`src/rtl/coreriscv_axi4_locking_grant_demux_2.sv`:
```
// Routes TileLink grant beats to one of two clients through a single holding
// stage, and keeps an 8-beat data block on one client once its first beat is accepted.
module coreriscv_axi4_locking_grant_demux_2 #(
  parameter int DATA_W = 64
) (
  input  logic              clk,
  input  logic              reset,
  input  logic              io_in_valid,
  output logic              io_in_ready,
  input  logic              io_in_bits_client_id,
  input  logic [1:0]        io_in_bits_client_xact_id,
  input  logic [3:0]        io_in_bits_manager_xact_id,
  input  logic [0:0]        io_in_bits_is_builtin_type,
  input  logic [3:0]        io_in_bits_g_type,
  input  logic [2:0]        io_in_bits_addr_beat,
  input  logic [DATA_W-1:0] io_in_bits_data,
  output logic              io_out_0_valid,
  input  logic              io_out_0_ready,
  output logic [1:0]        io_out_0_bits_client_xact_id,
  output logic [3:0]        io_out_0_bits_manager_xact_id,
  output logic [0:0]        io_out_0_bits_is_builtin_type,
  output logic [3:0]        io_out_0_bits_g_type,
  output logic [2:0]        io_out_0_bits_addr_beat,
  output logic [DATA_W-1:0] io_out_0_bits_data,
  output logic              io_out_1_valid,
  input  logic              io_out_1_ready,
  output logic [1:0]        io_out_1_bits_client_xact_id,
  output logic [3:0]        io_out_1_bits_manager_xact_id,
  output logic [0:0]        io_out_1_bits_is_builtin_type,
  output logic [3:0]        io_out_1_bits_g_type,
  output logic [2:0]        io_out_1_bits_addr_beat,
  output logic [DATA_W-1:0] io_out_1_bits_data,
  output logic              io_locked,
  output logic              io_err
);

  typedef enum logic {
    ST_IDLE,
    ST_LOCKED
  } state_t;

  state_t              r_state, w_state_nxt;
  logic [2:0]          r_cnt, w_cnt_nxt;
  logic                r_lock_dest, w_lock_dest_nxt;
  logic                r_err, w_err_nxt;
  logic                r_full, r_dest;
  logic [1:0]          r_cxid;
  logic [3:0]          r_mxid;
  logic [0:0]          r_builtin;
  logic [3:0]          r_gtype;
  logic [2:0]          r_beat;
  logic [DATA_W-1:0]   r_data;

  logic w_sel_ready, w_accept, w_is_blk, w_route;

  // Only the ready of the output currently holding the beat is ever consulted.
  assign w_sel_ready = r_dest ? io_out_1_ready : io_out_0_ready;
  assign io_in_ready = ~r_full | w_sel_ready;
  assign w_accept    = io_in_valid & io_in_ready;
  assign w_is_blk    = io_in_bits_is_builtin_type[0] & (io_in_bits_g_type == 4'h5);
  assign w_route     = (r_state == ST_LOCKED) ? r_lock_dest : io_in_bits_client_id;

  always_comb begin
    w_state_nxt     = r_state;
    w_cnt_nxt       = r_cnt;
    w_lock_dest_nxt = r_lock_dest;
    w_err_nxt       = r_err;
    if (w_accept) begin
      case (r_state)
        ST_IDLE: begin
          if (w_is_blk) begin
            w_state_nxt     = ST_LOCKED;
            w_cnt_nxt       = r_cnt + 3'd1;
            w_lock_dest_nxt = io_in_bits_client_id;
          end
        end
        ST_LOCKED: begin
          // Misrouted or non-block beats still count toward the burst.
          w_cnt_nxt = r_cnt + 3'd1;
          if (r_cnt == 3'd7) w_state_nxt = ST_IDLE;
          if ((io_in_bits_client_id != r_lock_dest) || !w_is_blk) w_err_nxt = 1'b1;
        end
        default: w_state_nxt = ST_IDLE;
      endcase
    end
  end

  always_ff @(posedge clk or negedge reset) begin
    if (!reset) begin
      r_state     <= ST_IDLE;
      r_cnt       <= '0;
      r_lock_dest <= 1'b0;
      r_err       <= 1'b0;
      r_full      <= 1'b0;
      r_dest      <= 1'b0;
    end else begin
      r_state     <= w_state_nxt;
      r_cnt       <= w_cnt_nxt;
      r_lock_dest <= w_lock_dest_nxt;
      r_err       <= w_err_nxt;
      r_full      <= w_accept | (r_full & ~w_sel_ready);
      if (w_accept) r_dest <= w_route;
    end
  end

  always_ff @(posedge clk) begin
    if (w_accept) begin
      r_cxid    <= io_in_bits_client_xact_id;
      r_mxid    <= io_in_bits_manager_xact_id;
      r_builtin <= io_in_bits_is_builtin_type;
      r_gtype   <= io_in_bits_g_type;
      r_beat    <= io_in_bits_addr_beat;
      r_data    <= io_in_bits_data;
    end
  end

  assign io_out_0_valid = r_full & ~r_dest;
  assign io_out_1_valid = r_full &  r_dest;

  assign io_out_0_bits_client_xact_id  = r_cxid;
  assign io_out_0_bits_manager_xact_id = r_mxid;
  assign io_out_0_bits_is_builtin_type = r_builtin;
  assign io_out_0_bits_g_type          = r_gtype;
  assign io_out_0_bits_addr_beat       = r_beat;
  assign io_out_0_bits_data            = r_data;
  assign io_out_1_bits_client_xact_id  = r_cxid;
  assign io_out_1_bits_manager_xact_id = r_mxid;
  assign io_out_1_bits_is_builtin_type = r_builtin;
  assign io_out_1_bits_g_type          = r_gtype;
  assign io_out_1_bits_addr_beat       = r_beat;
  assign io_out_1_bits_data            = r_data;

  assign io_locked = (r_state == ST_LOCKED);
  assign io_err    = r_err;

endmodule
```
`config.mk`:
```
export PLATFORM = ihp-sg13g2
export DESIGN_NAME = coreriscv_axi4_locking_grant_demux_2
export DESIGN_NICKNAME = d
export VERILOG_FILES = /design/src/rtl/coreriscv_axi4_locking_grant_demux_2.sv
export SDC_FILE = /design/constraint.sdc
export NUM_CORES = 1
export LEC_CHECK = 0
export ABC_AREA = 1
export ABC_CLOCK_PERIOD_IN_PS = 1300
export BUFFER_PORTS_ARGS = -buffer_cell sg13g2_buf_2
export CAP_MARGIN = 25
export CORE_MARGIN = 30
export CORE_UTILIZATION = 50
export CTS_CLUSTER_DIAMETER = 30
export DETAILED_ROUTE_END_ITERATION = 16
export HOLD_SLACK_MARGIN = 0.08
export PLACE_DENSITY = 0.95
export SLEW_MARGIN = 5
export SYNTH_ARGS = -nofsm -noshare
export SYNTH_HDL_FRONTEND = slang
export SYNTH_SLANG_ARGS = --single-unit
```
`constraint.sdc`:
```
create_clock -name clk -period 1.3 [get_ports clk]
set_input_delay 0.065 -clock clk [delete_from_list [all_inputs] [get_ports clk]]
set_output_delay 0.065 -clock clk [all_outputs]
set_load 0.05 [all_outputs]
```
* Yosys cells after proc, flatten, opt, wreduce, memory -nomap -nowiden *
Cells that the tools add are included.

operators by class
  reduce and logical (&&, ||, !) cells = 5
  bitwise operators = 11
  equality and inequality tests = 4
  add/sub/neg operators = 1
  muxes and demuxes = 7

operator list
  cell                 count
  $pmux 3 s2           1
  $reduce_and 3->1     2
  $and 1x1->1          5
  $eq 4x3->1 const B   1
  $mux 1               4
  $not 1->1            4
  $add 3x1->3 const B  1
  $eq 3x3->1 const B   1
  $mux 3               1
  $ne 2x2->1 const B   1
  $or 1x1->1           2
  $pmux 1 s2           1
  $reduce_and 2->1     1
  $logic_not 1->1      1
  $logic_or 1x1->1     1
  $ne 1x1->1           1

storage, ports and cells
  output and inout bits = 161
  logic and storage cells = 40
  register bits after elaboration = 86

* Logic depth before layout (Yosys ltp) *
  word-level depth = 5
  gate-level depth with buffers = 9

* Worst setup path before layout *
No wires, ideal clock.

  path type = reg2reg
  from = register r_dest
  to = register r_data[10], in the netlist io_out_0_bits_data[10]
  slack = 243 ps
  required time = 1,179 ps
  buffers on the path = 3
  data arrival time = 936 ps
  stages on the path, launching flop included = 10
  library setup time = 121 ps
  cell sequence = dfrbpq_1 nand2_1 nor2b_2 nor2_2 nand2_2 buf_8 buf_16 buf_8 nand2_1 o21ai_1

on the way
  longest elaborated chain between the ends = 3

ends and longest elaborated chain
  element                 RTL line  text
  from (decl)             46        logic r_full, r_dest;
  from (signal assigned)  102       if (w_accept) r_dest <= w_route;
  $mux 1                  57        assign w_sel_ready = r_dest ? io_out_1_ready : io_out_0_ready;
  $or 1x1->1              58        assign io_in_ready = ~r_full | w_sel_ready;
  via io_in_ready         9         output logic io_in_ready,
  $and 1x1->1             59        assign w_accept = io_in_valid & io_in_ready;
  to (signal assigned)    113       r_data <= io_in_bits_data;
  to (decl)               52        logic [DATA_W-1:0] r_data;

The timed path passes the listed nets, and every way through them passes these cells.
A chain may end at the register's enable or synchronous reset.

* Worst setup path in the final report *
  from = input io_in_bits_g_type[0]
  to = register r_lock_dest

on the way
  longest elaborated chain between the ends = 3

ends and longest elaborated chain
  element                     RTL line  text
  from (decl)                 14        input logic [3:0] io_in_bits_g_type,
  $eq 4x3->1                  60        assign w_is_blk = io_in_bits_is_builtin_type[0] & (io_in_bits_g_type == 4'h5);
  $and 1x1->1                 60
  $reduce_and 3->1 (no line)  -
  to (signal assigned)        99        r_lock_dest <= w_lock_dest_nxt;
  to (decl)                   44        logic r_lock_dest, w_lock_dest_nxt;

No other way between the ends.

==> impl_metrics.ini <==
[sta]
setup_tns_ns = 0
setup_violations = 0
rsz0062_at_grt = false
layout_worst_path_cycle_share_pct = 94.8
hold_viol_final = 0
timing.fmax_mhz = 811
finalClockSkew_ns = 0.00208
drv_fanout = 1
slew_headroom_pct = 92.5
tightest_slew_ns = 0.187
period_needed_ns = 1.23
slew_violations = 0

[synth]
ys_types = 20
synth_compound_area_share_pct = 10.0
yosys.area.top_type_share_pct = 57.6
synth_area_leader_cell = dfrbpq_1
synth_xor_area_share_pct = 0.596
synth_cells = 469
yosysWarnings = 1
avgSynthCellArea_sq_um = 15.6
synthMuxAreaShare_pct = 0
yosys.area_share.simple_pct = 12.3
synth_area_leaders = dfrbpq_1 58%, o21ai_1 9.9%, nand2_1 9.8%
ys_seq_elements = 86
ys_seq_area_share_pct = 57.6
synth_comb_area_leader = buffers and inverters
netlist_area_sq_um = 7310

[flow_run]
drv_cap = 0

[drt]
num_vias = 4384
first_pass_iters = 4
vias_per_cell = 5.19
drc = 0
ant_nets = 0
routedWlPerCell_microns = 30.7
drt_iter0_drc = 304
wl_mm = 25.9

[final_layout]
mostFrequentLayoutCell = buf_2
fin_util_pct = 81.3
mostFrequentLayoutCells = 249 x buf_2, 99 x nand2_1, 95 x inv_1
layout-drive-gt1-share_pct = 33.8
fin_nets = 921
fillers = 453
n_antenna_cell = 0
areaGrowthSynthToFinish_pct = 57.0

[floorplanning]
io_pins = 245
dieArea_sq_um = 32700
rows = 31
start_util_pct = 51.8
tapCellCount = 0
core-area_sq_um = 14100
die_h_microns = 181
dieWidth_microns = 181

[global_route]
overflow = 0
first_global_vias = 4313
grt_max_degree = 17
grt_usage_pct = 10.3
antenna_found_initial = 0
grt_pass1_wl_mm = 36.5

[worst_setup_path]
cp_data_required_time_ns = 1.51
r2r_start = r_dest
ff2ff_path_depth = 6
crit_path_end_kind = flip-flop
r2r_slack_ns = 0.10
critPathArrivalTime_ns = 1.45
path_class = input pin to flip-flop
critical_path.max_fanout = 3
r2r_end = r_lock_dest
worst_setup_path_start_kind = input pin

[clock_tree]
cts_buffers = 17
clock_path_buffers = 2
ctsResizeCount = 0
clk_pin_slew_worst_paths_ns = 0.04
cts_tree = built
htreeDepth = 4
clkSinkCount = 86
clock-root-buffer = buf_4
insertion_delay_ns = 0.33

[power_and_ir_drop]
p_leak_nw = 293
internal_power_mw = 7.41
p_per_area_nw_per_um2 = 1130
comb_power_share_pct = 45.9
p_sw_mw = 5.56
clkPwrFrac_pct = 12.7
switching_share_pct = 42.8
ir_drop_mv = 16.5
pwr-share-seq_pct = 41.4

[placed_design]
portBuffers = 244
hpwl_mm = 18.4
gp_congestion = 0.634

[status]
status = complete, but fails checks
violations = fanout limit

[min_path]
hp-class = input pin to flip-flop
whs_path_depth = 5
min_from = io_out_0_ready
min_to = r_cnt[0]
-- sequential cells by signal, summed over array words and instances, names as in the netlist --
name	flops
r_dest	1
io_out_0_bits_manager_xact_id	4
io_err	1
io_locked	1
io_out_0_bits_data	64
io_out_0_bits_g_type	4
r_cnt	3
r_full	1
r_lock_dest	1
io_out_0_bits_client_xact_id	2
io_out_0_bits_addr_beat	3
io_out_0_bits_is_builtin_type	1
-- stage by stage --
step | power, mW | hold WS, ns | instance area (sq um) | instances | setup WS, ns
2_1_floorplan | 9.33 | 0.162 | 7870 | 546 | 0.243
3_3_place_gp | 10.8 | 0.238 | 9620 | 729 | 0.242
3_5_place_dp | 11.0 | 0.240 | 9620 | 729 | 0.138
4_1_cts | 12.8 | 0.153 | 11400 | 839 | 0.0569
5_1_grt | 13.4 | 0.151 | 11500 | 845 | 0.000983
6_report | 13.0 | 0.162 | 11500 | 845 | 0.0674
-- cell usage after synthesis --
library cell	number
buf_16	1
o21ai_1	80
xor2_1	1
nand2b_1	1
buf_1	78
inv_1	85
nand3_1	7
a21oi_1	1
buf_2	4
nor2b_2	1
tiehi	1
dfrbpq_1	86
nand2_2	1
nor3_2	2
nor2_1	4
buf_8	13
nand2_1	99
xnor2_1	2
nor2_2	1
nor2b_1	1
-- kinds of logic (layout without fill, tap and decap cells) --
| kind of cell | Yosys count | in the layout |
|---|---|---|
| other | 1 | 78 |
| AO/OA/AOI/OAI | 81 | 81 |
| XOR/XNOR | 3 | 3 |
| flip-flops | 86 | 86 |
| buffers and inverters | 181 | 480 |
| AND/OR/NAND/NOR | 117 | 117 |
-- final cells by class --
class                      count  area, sq um  share of cell area [%]
multi-input combinational    201         1670                    14.6
clock buffer                  17          392                    3.41
clock inverter                10         54.4                   0.474
timing repair buffer         368         4120                    35.9
tie                           78          566                    4.93
inverter                      85          463                    4.03
sequential                    86         4210                    36.7
-- layer usage --
| metal | part of all wire [%] | routed length, microns | GRT usage, % |
|---|---|---|---|
| Metal2 | 56 | 14500 | 28.0 |
| Metal3 | 40 | 10300 | 14.4 |
| Metal4 | 4.6 | 1200 | 0.293 |
| Metal5 | 0.019 | 5 | 0 |
-- worst max path at each step --
stage | to | startpoint | depth (start not counted) | slack [ns]
6_report | r_lock_dest | io_in_bits_g_type[0] | 9 | 0.07
4_1_cts | r_lock_dest | r_dest | 6 | 0.06
3_3_place_gp | io_out_0_bits_data[36] | r_dest | 9 | 0.24
5_1_grt | r_lock_dest | io_in_bits_g_type[0] | 9 | 0.001
3_5_place_dp | io_out_0_bits_data[50] | r_dest | 8 | 0.14
2_1_floorplan | io_out_0_bits_data[10] | r_dest | 9 | 0.24
-- power groups by stage --
| stage | Combinational [mW] | Sequential, mW | Clock [mW] |
|---|---|---|---|
| floorplan | 2.69 | 6.64 | 0 |
| global placement | 5.54 | 5.30 | 0 |
| detailed placement | 5.66 | 5.36 | 0 |
| CTS | 5.83 | 5.33 | 1.66 |
| global route | 6.20 | 5.45 | 1.76 |
| finish | 5.96 | 5.37 | 1.64 |
-- worst max-delay path, cell delays in order --
cell           delay (ns)
dlygate4sd3_1        0.35
buf_2                0.08
nand2_1              0.08
nor2_1               0.12
nand2_1              0.10
nor2_1               0.10
nand3_1              0.09
dlygate4sd3_1        0.41
nand2_1              0.05
-- what timing repair did --
action                                 CTS  global route
setup buffers                            0             6
endpoints found under the hold margin   94             0
hold buffers                            83             0
setup endpoints to repair                0             3
No activity file was read; power rests on OpenSTA's default activity.
